===== config.mk =====
export PLATFORM = ihp-sg13g2
export DESIGN_NAME = neuron_unit
export DESIGN_NICKNAME = d
export VERILOG_FILES = /design/src/rtl/neuron_pkg.sv /design/src/rtl/neuron_sat_act.sv /design/src/rtl/neuron_unit.sv
export SDC_FILE = /design/constraint.sdc
export NUM_CORES = 1
export LEC_CHECK = 0
export ABC_AREA = 1
export BUFFER_PORTS_ARGS = -buffer_cell sg13g2_buf_4
export CAP_MARGIN = 20
export CORE_MARGIN = 30
export CORE_UTILIZATION = 30
export DETAILED_ROUTE_END_ITERATION = 8
export PLACE_DENSITY = 0.42
export SYNTH_ARGS = -nofsm -noshare
export SYNTH_HDL_FRONTEND = slang
export SYNTH_SLANG_ARGS = --single-unit

===== constraint.sdc =====
create_clock -name clk -period 6 [get_ports clk]
set_input_delay 1.2 -clock clk [delete_from_list [all_inputs] [get_ports clk]]
set_output_delay 1.2 -clock clk [all_outputs]
set_load 0.05 [all_outputs]

===== src/rtl/neuron_pkg.sv =====
// neuron_pkg -- shared definitions for the neuron_unit codebase slice.
//   state_t          : FSM states of the neuron controller
//   DEF_*_WIDTH      : default widths for the neuron_unit parameters
//   sat_max/sat_min  : signed saturation bounds for a given result width
//   SAT_MAX/SAT_MIN  : saturation bounds at the default result width
package neuron_pkg;

  localparam int DEF_DATA_WIDTH = 16;
  localparam int DEF_CNT_WIDTH  = 8;
  localparam int DEF_ACC_WIDTH  = 32;

  typedef enum logic [1:0] {
    IDLE = 2'd0,
    ACC  = 2'd1,
    ACT  = 2'd2,
    OUT  = 2'd3
  } state_t;

  function automatic longint sat_max(input int width);
    return (64'sd1 <<< (width - 1)) - 64'sd1;
  endfunction

  function automatic longint sat_min(input int width);
    return -(64'sd1 <<< (width - 1));
  endfunction

  localparam longint SAT_MAX = sat_max(DEF_DATA_WIDTH);
  localparam longint SAT_MIN = sat_min(DEF_DATA_WIDTH);

endpackage


===== src/rtl/neuron_sat_act.sv =====
// neuron_sat_act -- combinational saturate-then-activate stage.
// Clamps the wide signed accumulator into the signed result range, then
// applies the activation function.
// Configuration macro: NEURON_RELU_EN -- when defined the activation is
// ReLU (negative results become 0); otherwise it is the identity.
// Ports:
//   acc    in  ACC_WIDTH   signed accumulator value
//   result out DATA_WIDTH  signed activated result
module neuron_sat_act
  import neuron_pkg::*;
#(
  parameter int DATA_WIDTH = DEF_DATA_WIDTH,
  parameter int ACC_WIDTH  = DEF_ACC_WIDTH
) (
  input  logic signed [ACC_WIDTH-1:0]  acc,
  output logic        [DATA_WIDTH-1:0] result
);

  localparam logic signed [ACC_WIDTH-1:0] MAX_V = ACC_WIDTH'(sat_max(DATA_WIDTH));
  localparam logic signed [ACC_WIDTH-1:0] MIN_V = ACC_WIDTH'(sat_min(DATA_WIDTH));

  logic [DATA_WIDTH-1:0] sat;

  // NOTE: every variable written in a combinational block gets a default
  // assignment first, so no path leaves it unassigned and no latch is inferred.
  always_comb begin
    sat = acc[DATA_WIDTH-1:0];
    if (acc > MAX_V) begin
      sat = MAX_V[DATA_WIDTH-1:0];
    end else if (acc < MIN_V) begin
      sat = MIN_V[DATA_WIDTH-1:0];
    end
`ifdef NEURON_RELU_EN
    result = sat[DATA_WIDTH-1] ? '0 : sat;
`else
    result = sat;
`endif
  end

endmodule


===== src/rtl/neuron_unit.sv =====
// neuron_unit -- accumulates cfg_len signed partial sums plus a bias, then
// emits one saturated, activated result per neuron.
// The activation is selected by NEURON_RELU_EN inside neuron_sat_act.
// Ports:
//   clk        in   1           clock, rising edge
//   rst        in   1           synchronous active-high reset
//   cfg_len    in   CNT_WIDTH   terms per neuron (0 behaves as 1)
//   cfg_bias   in   DATA_WIDTH  signed bias, sampled with the first term
//   in_valid   in   1           partial sum valid
//   in_ready   out  1           block accepts in_data
//   in_data    in   DATA_WIDTH  signed partial sum
//   out_valid  out  1           result valid
//   out_ready  in   1           consumer accepts the result
//   out_data   out  DATA_WIDTH  signed activated result
//   busy       out  1           a neuron is in progress (state != IDLE)
module neuron_unit
  import neuron_pkg::*;
#(
  parameter int DATA_WIDTH = DEF_DATA_WIDTH,
  parameter int CNT_WIDTH  = DEF_CNT_WIDTH,
  parameter int ACC_WIDTH  = DEF_ACC_WIDTH
) (
  input  logic                  clk,
  input  logic                  rst,
  input  logic [CNT_WIDTH-1:0]  cfg_len,
  input  logic [DATA_WIDTH-1:0] cfg_bias,
  input  logic                  in_valid,
  output logic                  in_ready,
  input  logic [DATA_WIDTH-1:0] in_data,
  output logic                  out_valid,
  input  logic                  out_ready,
  output logic [DATA_WIDTH-1:0] out_data,
  output logic                  busy
);

  // The accumulator must hold bias plus up to 2^CNT_WIDTH-1 terms without
  // wrapping, so saturation always sees the true sum.
  generate
    if (ACC_WIDTH < DATA_WIDTH + CNT_WIDTH + 1) begin : g_acc_width_check
      $error("neuron_unit: ACC_WIDTH must be >= DATA_WIDTH+CNT_WIDTH+1");
    end
  endgenerate

  state_t                       state;
  state_t                       next_state;
  logic signed [ACC_WIDTH-1:0]  acc;
  logic        [CNT_WIDTH-1:0]  cnt;
  logic        [CNT_WIDTH-1:0]  len_q;
  logic        [CNT_WIDTH-1:0]  len_eff;
  logic        [CNT_WIDTH-1:0]  cnt_inc;
  logic signed [ACC_WIDTH-1:0]  data_ext;
  logic signed [ACC_WIDTH-1:0]  bias_ext;
  logic        [DATA_WIDTH-1:0] act_result;
  logic                         in_fire;

  assign data_ext = ACC_WIDTH'($signed(in_data));
  assign bias_ext = ACC_WIDTH'($signed(cfg_bias));
  assign len_eff  = (cfg_len == '0) ? CNT_WIDTH'(1) : cfg_len;
  assign cnt_inc  = cnt + CNT_WIDTH'(1);
  assign in_fire  = in_valid && in_ready;

  // State register.
  // NOTE: clocked state uses non-blocking assignments so every register
  // samples the pre-edge values regardless of statement order.
  always_ff @(posedge clk) begin
    if (rst) begin
      state <= IDLE;
    end else begin
      state <= next_state;
    end
  end

  // Next-state logic.
  always_comb begin
    next_state = state;
    unique case (state)
      IDLE: if (in_fire) next_state = (len_eff == CNT_WIDTH'(1)) ? ACT : ACC;
      ACC:  if (in_fire && (cnt_inc == len_q)) next_state = ACT;
      ACT:  next_state = OUT;
      OUT:  if (out_ready) next_state = IDLE;
      default: next_state = IDLE;
    endcase
  end

  // Outputs decoded from state; all handshake outputs are forced low
  // while rst is asserted, including the cycle before the reset edge.
  always_comb begin
    in_ready  = 1'b0;
    out_valid = 1'b0;
    busy      = 1'b0;
    if (!rst) begin
      in_ready  = (state == IDLE) || (state == ACC);
      out_valid = (state == OUT);
      busy      = (state != IDLE);
    end
  end

  // Datapath. The bias is folded into the accumulator with the first term,
  // so later cfg_bias changes cannot affect the neuron in progress.
  always_ff @(posedge clk) begin
    if (rst) begin
      acc      <= '0;
      cnt      <= '0;
      len_q    <= '0;
      out_data <= '0;
    end else begin
      unique case (state)
        IDLE: begin
          if (in_fire) begin
            len_q <= len_eff;
            acc   <= bias_ext + data_ext;
            cnt   <= CNT_WIDTH'(1);
          end
        end
        ACC: begin
          if (in_fire) begin
            acc <= acc + data_ext;
            cnt <= cnt_inc;
          end
        end
        ACT: out_data <= act_result;
        OUT: ;  // out_data holds through and after the handshake
        default: ;
      endcase
    end
  end

  neuron_sat_act #(
    .DATA_WIDTH (DATA_WIDTH),
    .ACC_WIDTH  (ACC_WIDTH)
  ) u_sat_act (
    .acc    (acc),
    .result (act_result)
  );

endmodule

* After elaboration in Yosys (flattened, before gate mapping) *
Cells that the tools add are included.

storage, ports and cells
  bits in registers = 66
  output and inout bits = 19
  input port bits = 44
  word-level logic and storage cells = 46

cells by class
  $lt $le $gt $ge = 2
  equal/unequal tests = 9
  reduce and logical (&&, ||, !) cells = 10
  add/subtract/negate cells = 3
  multiplexer cells = 17

operators with widths
  cell                                                   count
  2-to-1 mux 32 bit                                      2
  one-hot mux 32 bit (2 select lines)                    1
  adder 32 x 16 -> 32 bit                                1
  > comparator 32 x 16 -> 1 bit (second input constant)  1
  < comparator 32 x 16 -> 1 bit (second input constant)  1
  2-to-1 mux 16 bit                                      2
  2-to-1 mux 8 bit                                       3
  adder 16 x 16 -> 17 bit                                1
  one-hot mux 8 bit (2 select lines)                     1
  adder 8 x 1 -> 8 bit (second input constant)           1
  equality test 8 x 1 -> 1 bit (second input constant)   1
  equality test 8 bit                                    1
  logical NOT 8 bit                                      1
  2-to-1 mux 2 bit                                       4
  inequality test 2 bit (second input constant)          4
  one-hot mux 2 bit (4 select lines)                     1
  AND reduction 3 bit                                    2
  equality test 2 bit (second input constant)            2
  nonzero test 2 bit                                     2
  2-to-1 mux 1 bit                                       3
  equality test 2 x 1 -> 1 bit (second input constant)   1
  logical AND 1 bit                                      2
  logical NOT 2 bit                                      1
  AND reduction 2 bit                                    1
  logical OR 1 bit                                       1

* Depth between registers and ports, before layout *
Gate-level depths: netlist of run 1.

  word-level depth = 7
  gate-level depth with buffers = 28
  depth with buffers taken out = 28

* By module *
From an unflattened synthesis of run 1, not the netlist that was laid out.

second synthesis, totals
  cells, all modules = 796
  area, all modules = 9610.0 um^2

by module, submodules not included
  module          seq. area each (um^2)  cells an instance  area each (um^2)  instances
  neuron_unit     3233.3                 730                8938.7            1
  neuron_sat_act  0.0                    66                 671.3             1

* Least setup slack after synthesis of run 1 *
No wires, ideal clock.

  path type = input to register
  from = in cfg_bias[1]
  to = reg acc[22]
  setup time = 123 ps
  stages = 21
  arrival = 3072 ps
  data required time = 5877 ps
  path buffers = 1
  path slack = 2805 ps
  path through = xor2_1 > nand2b_2 > o21ai_1 > o21ai_1 > a21oi_2 > o21ai_1 > a21oi_2 > o21ai_1 > o21ai_1 > a21oi_2 > nand2_2 > nand2_2 > o21ai_1 > nand3_1 > nand2b_2 > nand3_1 > nand3_1 > nand2_2 > a21oi_2 > buf_8 > a21oi_2

on the way
  longest elaborated chain between the ends = 3

ends and longest elaborated chain
  item                                 RTL line            text
  start, declared                      neuron_unit.sv:26   input logic [DATA_WIDTH-1:0] cfg_bias,
  adder 16 x 16 -> 17 bit              neuron_unit.sv:111  acc <= bias_ext + data_ext;
  2-to-1 mux 32 bit                    neuron_unit.sv:109  if (in_fire) begin
  one-hot mux 32 bit (2 select lines)  neuron_unit.sv:107  unique case (state)
  end signal, assigned                 neuron_unit.sv:111
  end signal, assigned                 neuron_unit.sv:117  acc <= acc + data_ext;
  end, declared                        neuron_unit.sv:46   logic signed [ACC_WIDTH-1:0] acc;

Every way passes these cells. The select of a mux whose other input is x is not followed.
A chain may end at the register's enable or synchronous reset.

* Final worst setup path of run 1 *
  from = in in_data[0]
  to = reg acc[31]

on the way
  longest elaborated chain between the ends = 3
  elaborated cells on any way between the ends = 5
  those cells by class = add/sub: 2; mux: 3

ends and longest elaborated chain
  item                                                                RTL line                                text
  start, declared                                                     neuron_unit.sv:29                       input logic [DATA_WIDTH-1:0] in_data,
  adder 32 x 16 -> 32 bit or adder 16 x 16 -> 17 bit (tied branches)  neuron_unit.sv:117, neuron_unit.sv:111
  2-to-1 mux 32 bit, on equally long branches                         neuron_unit.sv:116, neuron_unit.sv:109
  one-hot mux 32 bit (2 select lines) (*)                             neuron_unit.sv:107

Every way passes the cells marked *; elsewhere a longest branch is shown, timed or not. The select of a mux whose other input is x is not followed.

==> flow_summary.ini, run 1 <==
[pwr]
comb_power_share_pct = 15.8
p_int_uw = 1127
p_seq_share_pct = 44.6
p_sw_uw = 341.7
p_leak_uw = 1.230
switching_share_pct = 23.24
clkPwrFrac_pct = 39.5
totalPowerFinal_uw = 1470
p_per_area_mw_per_mm2 = 129.5
vdd_ir_drop_max_mv = 1.434

[setup_path]
required_ns = 6.17
r2r_start = acc[0]
criticalPathCategory = input pin to flop
crit_start = in_data[0]
critPathCaptureType = flop
startpoint_type = input pin
worst_ep_arrival_time_ns = 3.74
critPathMaxFanout = 8

[route]
first_pass_iters = 4
drt_wl_total_um = 21790
wire_per_inst_um = 23.86
via_per_inst = 5.538
drc_errors = 0
first_iter_violations = 167
vias = 5056
antenna_left = 0

[grt]
antenna_found_initial = 0
grt_overflow = 0
grt_usage_pct = 5.445
grt_first_pass_wirelength_um = 33900
grt_max_degree = 17
grt_pass1_vias = 5277

[final_layout]
fin_area_mm2 = 0.01135
final_cells = 913
finalNetCount = 945
antenna_cells = 0
mostFrequentLayoutCells = 144 x nand2_1, 108 x inv_1, 100 x a21oi_1
final_common_cell = nand2_1
drive_gt1_share_pct = 10.95
syn2layout_area_growth_pct = 24.28

[outcome]
violations = fanout limit
status = complete, but fails checks

[floorplan]
dieArea_mm2 = 0.05498
core_mm2 = 0.03021
die_height_um = 234.5
die_x_um = 234.5
rows = 46
start_util_pct = 30.22
pin_count = 63
nWellTaps = 0

[yosys]
synthCells = 749
ys_seq_area_share_pct = 35.41
synthFlopType = dfrbpq_1
synth_seq_cells = 66
avgSynthCellArea_um2 = 12.19
synth_cell_types = 30
syn_area_mm2 = 0.009132
yosys_warnings = 1

[clock_network]
cts.reportedPaths.clkPinSlew_ns = 0.03
cts_sinks = 66
holdBufCountCts = 0
cts-root-buf = buf_8
numCtsBuffers = 17
cts_setup_buffers = 0
htree_levels = 4
cts_tree = done
clockBufferDepth = 2
cts_resized = 0
clkLatencyLatePin_ns = 0.30

[hold_path]
hp-start = out_data[11]
hp-class = flop to flop

[sta]
finalCriticalPeriod_ns = 3.575
rsz0062_at_grt = no
setup_violations = 0
slew-limit-headroom_pct = 81.27
max_freq_ghz = 0.2797
finalCritPeriodShare_pct = 59.59
hold_viol = 0
worst_pin_slew_ns = 0.4695
drv_fanout = 1
finClkSkew_ns = 0.005644
tns_ns = 0
drv_slew = 0

[place]
dp.cells = 882
portBuffers = 62
place_area_mm2 = 0.01052
dp.final_hpwl_um = 17860
place_congestion = 0.5197

[job]
maxCapViolCount = 0
## registers in the layout, summed over array words and instances, names as in the netlist
| register | count |
|---|---|
| state | 2 |
| out_data | 16 |
| len_q | 8 |
| cnt | 8 |
| acc | 32 |
## synthesized netlist by cell type, types with 7 or more instances
library cell  number  area (um2)
a22oi_1           13       141.0
nand3_1           27       244.9
a21o_1             8       101.6
xnor2_1           23       333.8
a21oi_2           15       217.7
dfrbpq_1          66        3233
o21ai_1           70       635.0
nor2_1            59       428.2
inv_1             94       511.7
nand4_1            7       76.20
or2_1              9       81.65
buf_1             27       196.0
nor2b_1            9       81.65
a21oi_1          100       907.2
nand2b_1          20       181.4
nand2_1          144        1045
nor3_1            14       127.0
xor2_1            21       304.8
## critical path: stages
cell	delay, ns
buf_4	0.07
nand2_1	0.11
nand2b_2	0.15
o21ai_1	0.08
o21ai_1	0.17
a21oi_2	0.10
o21ai_1	0.12
a21oi_2	0.11
o21ai_1	0.11
o21ai_1	0.21
a21oi_2	0.13
nand2_2	0.05
nand2_2	0.06
o21ai_1	0.13
nand3_1	0.12
nand2b_2	0.05
nand3_1	0.13
nand3_1	0.09
nand2_2	0.07
a21oi_2	0.10
buf_1	0.27
a21oi_1	0.12
## power groups by stage
stage	sequential [uW]	combinational, uW	clock, uW
final	656	233	581
after global routing	659	263	618
after CTS	656	234	596
after detailed placement	662	232	0
after global placement	662	233	0
after floorplan	654	165	0
## path summary, 6_finish.rpt
kind             endpoint  slack (ns)  cells past startpoint
max reg2reg       acc[28]        3.22                     25
min          out_data[11]        0.30                      2
max               acc[31]        2.42                     22
min reg2reg  out_data[11]        0.30                      2
## metal layers
layer / vias up / track usage (%) / wire [um]
Metal1: 2748 / - / -
Metal2: 2256 / 12.60 / 11230
Metal5: - / 0 / 0
Metal3: 52 / 9.453 / 10260
Metal4: 0 / 0 / 301
## through the flow
step	hold WS [ns]	utilization [%]	worst slack (ns)
floorplan	0.2809	-	2.805
global placement	0.2966	34.83	2.113
detailed placement	0.2982	34.83	2.114
CTS	0.3080	37.56	2.432
global route	0.3269	37.56	2.163
finish	0.3025	37.56	2.425
## cell families after synthesis
kind of cell           after synthesis  share of synthesized area, %
other                                1                       0.07948
flip-flops                          66                         35.41
buffers and inverters              123                         8.167
XOR/XNOR                            44                         6.994
AO/OA/AOI/OAI                      208                         22.25
AND/OR/NAND/NOR                    307                         27.10
## layout make-up
class                   instances  area (um2)
inverters                      94       511.7
clock inverters                14       76.20
flip-flops and latches         66        3233
fillers                      2012       18860
multi-input cells             559        5146
clock buffers                  17       749.3
repair buffers                 97        1154
tie cells                      66       479.0
No activity file was read; power rests on OpenSTA's default activity.
==> run 2, diff against run 1 <==
==> constraint.sdc (replaced) <==
create_clock -name clk -period 3.6 [get_ports clk]
set_input_delay 0.72 -clock clk [delete_from_list [all_inputs] [get_ports clk]]
set_output_delay 0.72 -clock clk [all_outputs]
set_load 0.05 [all_outputs]
==> run 2 against run 1 <==
Against the previous run: the run still ends with fanout limit unresolved; critical path type unchanged; global-route usage fell by 0.081 points; worst hold slack improved by 0.0026 ns; via count down 0.59%; sequential power up 66%.
==> flow_summary.ini, run 2 (same netlist as run 1, synthesis figures left out) <==
[final_layout]
top_register = acc
final_common_cell = nand2_1
reg_top3 = acc (32), out_data (16)
antenna_cells = 0
largest_reg_flops = 32
mostFrequentLayoutCells = 144 x nand2_1, 108 x inv_1, 100 x a21oi_1
finalNetCount = 944
drive_gt1_share_pct = 11.07
syn2layout_area_growth_pct = 24.22

[route]
drt_wl_total_um = 21850
antenna_left = 0
first_iter_violations = 180
first_pass_iters = 4
wire_per_inst_um = 23.96
via_per_inst = 5.511
drc_errors = 0
vias = 5026

[sta]
hold_viol = 0
max_freq_ghz = 0.3316
setup_slack_ns = 0.5847
slew-limit-headroom_pct = 77.95
rsz0062_at_grt = no
drv_fanout = 1
finClkSkew_ns = 0.006170
finalCritPeriodShare_pct = 83.76
drv_slew = 0
finalCriticalPeriod_ns = 3.015
tns_ns = 0
worst_pin_slew_ns = 0.5528
setup_violations = 0

[place]
place_congestion = 0.5200
pre_cts_ws_ns = 0.2352
portBuffers = 62
dp.final_hpwl_um = 17760

[clock_network]
cts.reportedPaths.clkPinSlew_ns = 0.03
cts_tree = done
htree_levels = 4
cts_sinks = 66
cts_setup_buffers = 0
holdBufCountCts = 0
cts-root-buf = buf_8
clkLatencyLatePin_ns = 0.30
numCtsBuffers = 17
cts_resized = 0
clockBufferDepth = 2

[floorplan]
pin_count = 63
start_util_pct = 30.22
die_height_um = 234.5
nWellTaps = 0
rows = 46
core_mm2 = 0.03021
dieArea_mm2 = 0.05498
die_x_um = 234.5

[setup_path]
path_cells = buf_4 > xor2_1 > nand2b_2 > o21ai_1 > o21ai_1 > a21oi_2 > o21ai_1 > a21oi_2 > o21ai_1 > o21ai_1 > a21oi_2 > nand2_2 > nand2_2 > o21ai_1 > nand3_1 > nand2b_2 > nand3_1 > nand3_1 > nand2_2 > a21oi_2 > buf_1 > a21oi_1
worst_ep_arrival_time_ns = 3.18
critPathTopFamily = compound AO/OA/AOI/OAI gates
required_ns = 3.77
critPathCaptureType = flop
critPathMaxFanout = 7
criticalPathCategory = input pin to flop
cp_slowest_cell = o21ai_1
cpMostUsedCell = o21ai_1
startpoint_type = input pin
path_buf_inv = 2
slowest_delay_ns = 0.21

[outcome]
violations = fanout limit
status = complete, but fails checks

[grt]
grt_usage_pct = 5.364
grt_max_degree = 17
grt_pass1_vias = 5150
grt_first_pass_wirelength_um = 33390
antenna_found_initial = 0
grt_overflow = 0

[pwr]
p_leak_uw = 1.223
p_per_area_mw_per_mm2 = 216.1
vdd_ir_drop_max_mv = 8.826

[hold_path]
hp-class = flop to flop

[job]
maxCapViolCount = 0
[run 2: cell types whose count changed in the layout (fill, tap and decap cells not counted), sizes merged]
cell | previous run | this run
buf | 114 | 113
[run 2: where the power goes]
group / switching (uW) / total [uW] / internal (uW)
Clock: 294 / 971 / 676
Sequential: 38.3 / 1090 / 1060
Combinational: 240 / 387 / 147
[run 2: final timing paths]
kind / cells after the start / slack (ns) / end / startpoint
setup reg to reg: 27 / 0.98 / acc[29] / acc[0]
hold / removal: 2 / 0.31 / out_data[6] / out_data[6]
hold reg to reg: 2 / 0.31 / out_data[6] / out_data[6]
setup / recovery: 22 / 0.58 / acc[16] / in_data[1]
[run 2: area by class of cell]
cell class                      instances  area, um2
Clock inverter                         14      76.20
Multi-Input combinational cell        559       5146
Clock buffer                           17      749.3
Timing Repair Buffer                   96       1149
Fill cell                            2023      18870
Inverter                               94      511.7
Tie cell                               66      479.0
Sequential cell                        66       3233
[run 2: metrics by stage]
stage	total power, uW	instance area (um2)	util [%]	hold WS (ns)	std cells
6_report	2451	11340	37.55	0.3052	912
5_1_grt	2570	11340	37.55	0.3315	912
4_1_cts	2480	11340	37.55	0.3077	912
3_5_place_dp	1489	10520	34.81	0.2996	881
3_3_place_gp	1490	10520	34.81	0.2964	881
2_1_floorplan	1366	9604	-	0.2809	814
[run 2: worst register-to-register path, delay by kind of cell, from the launching register on]
| kind | cells | stage delay (ns) |
|---|---|---|
| AOI/OAI and AO/OA | 3 | 0.32 |
| DFF | 1 | 0.25 |
| and+or+nand+nor | 22 | 1.80 |
| buffers and inverters | 2 | 0.11 |
[run 2: routing by layer]
layer	up-vias	part of all wire (%)	routed length, um	track usage (%)
Metal5	-	0.10	22	0
Metal3	52	46	10010	8.974
Metal1	2746	-	-	-
Metal2	2226	52	11470	12.76
Metal4	2	1.6	345	0.08764
==> run 3, diff against run 2 <==
==> constraint.sdc (replaced) <==
create_clock -name clk -period 3 [get_ports clk]
set_input_delay 0.6 -clock clk [delete_from_list [all_inputs] [get_ports clk]]
set_output_delay 0.6 -clock clk [all_outputs]
set_load 0.05 [all_outputs]
==> run 3 against run 2 <==
Against the previous run: the run still ends with fanout limit unresolved; largest cell class unchanged; final area up 1.8%; global-route usage up 0.19 points; register-to-register slack lost 0.55 ns; clock-buffer cell count is the same.
==> flow_summary.ini, run 3 (same netlist as run 1, synthesis figures left out) <==
[final_layout]
syn2layout_area_growth_pct = 26.51
regArea_mm2 = 0.003233
finalNetCount = 970
mostFrequentLayoutCells = 143 x nand2_1, 108 x inv_1, 100 x a21oi_1
drive_gt1_share_pct = 10.98
top_register = acc
fin_area_mm2 = 0.01155
reg_top3 = acc (32), out_data (16)
nFillCells = 2064
largest_reg_flops = 32
multi_input_area_mm2 = 0.005149
final_common_cell = nand2_1
antenna_cells = 0
fin_util_pct = 38.24

[setup_path]
criticalPathCategory = input pin to flop
critPathMaxFanout = 3
reg2regPathDepth = 25
startpoint_type = input pin
critPathCaptureType = flop
worst_ep_arrival_time_ns = 2.92
required_ns = 3.17

[grt]
grt_first_pass_wirelength_um = 34660
grt_max_degree = 17
antenna_found_initial = 0
grt_pass1_vias = 5429
grt_usage_pct = 5.552
grt_overflow = 0

[sta]
hold_viol = 0
finalCritPeriodShare_pct = 91.46
setup_violations = 0
tns_ns = 0
drv_fanout = 1
worst_pin_slew_ns = 0.5946
holdWs_ns = 0.2994
rsz0062_at_grt = no
finClkSkew_ns = 0.008629
finalCriticalPeriod_ns = 2.744
max_freq_ghz = 0.3645
slew-limit-headroom_pct = 76.28
drv_slew = 0

[floorplan]
core_mm2 = 0.03021
dieArea_mm2 = 0.05498
nWellTaps = 0
die_height_um = 234.5
start_util_pct = 30.22
pin_count = 63
die_x_um = 234.5
rows = 46

[clock_network]
numCtsBuffers = 17
cts_tree = done
cts_sinks = 66
holdBufCountCts = 0
cts-root-buf = buf_8
clockBufferDepth = 2
clkLatencyLatePin_ns = 0.30
cts.reportedPaths.clkPinSlew_ns = 0.03
htree_levels = 4

[job]
maxCapViolCount = 0

[place]
dp.final_hpwl_um = 18150
place_area_mm2 = 0.01070
place_congestion = 0.5218
portBuffers = 62

[hold_path]
hold_depth = 2
hp-class = flop to flop

[route]
antenna_left = 0
first_pass_iters = 4
wire_per_inst_um = 23.80
drt_wl_total_um = 22330
via_per_inst = 5.470
drc_errors = 0
first_iter_violations = 191
vias = 5131

[pwr]
p_leak_uw = 1.206
vdd_ir_drop_max_mv = 3.919
totalPowerFinal_uw = 2956
p_per_area_mw_per_mm2 = 255.9

[outcome]
status = complete, but fails checks
violations = fanout limit
run 3: cell types whose count changed in the layout (fill, tap and decap cells not counted), sizes merged:
| cell | delta |
|---|---|
| buf | +26 |
run 3: worst paths after layout:
path	slack, ns	to	startpoint
worst max-delay path	0.26	acc[28]	in_data[0]
worst min-delay path	0.30	len_q[6]	len_q[6]
worst max register to register	0.43	acc[28]	acc[0]
worst min register to register	0.30	len_q[6]	len_q[6]
run 3: layout make-up:
class                   instances  share of cell area [%]
multi-input cells             559                   44.57
inverters                      94                   4.429
repair buffers                122                   11.72
clock inverters                14                  0.6597
flip-flops and latches         66                   27.99
clock buffers                  17                   6.487
tie cells                      66                   4.146
run 3: per-layer routing:
layer	GRT usage (%)	wire, um	up-vias
Metal1	-	-	2806
Metal2	12.72	11140	2259
Metal3	9.746	10700	66
Metal4	0	485	0
Metal5	0	0	-
run 3: repair_timing:
action / CTS / global route
setup endpoints to repair: 0 / 2
setup buffers: 0 / 3
gates resized for setup: 0 / 1
run 3: critical path: stages:
cell	delay [ns]
buf_4	0.08
nand2_1	0.07
inv_1	0.06
a21oi_2	0.08
nand2b_1	0.10
nand2b_1	0.06
nand3_1	0.10
nand2b_1	0.08
nand3_1	0.09
nand2_1	0.07
nand3_1	0.10
nand2_1	0.07
nand3_1	0.11
nand2_1	0.07
nand3_1	0.10
nand2_1	0.08
nand3_1	0.09
nand2_1	0.07
nand3_1	0.13
or2_1	0.16
o21ai_1	0.15
nand2_1	0.08
nand2_1	0.05
xnor2_1	0.10
nand2_1	0.08
a21oi_2	0.08
run 3: power by group:
group          internal, uW  switching (uW)
clock                   811             350
sequential             1270            44.7
combinational           188             294
run 3: metrics by stage:
stage          instances  setup slack (ns)
6_report             938            0.2563
2_1_floorplan        814            0.4048
4_1_cts              935            0.2796
5_1_grt              938          0.002081
3_5_place_dp         904          -0.03253
3_3_place_gp         904          -0.03912
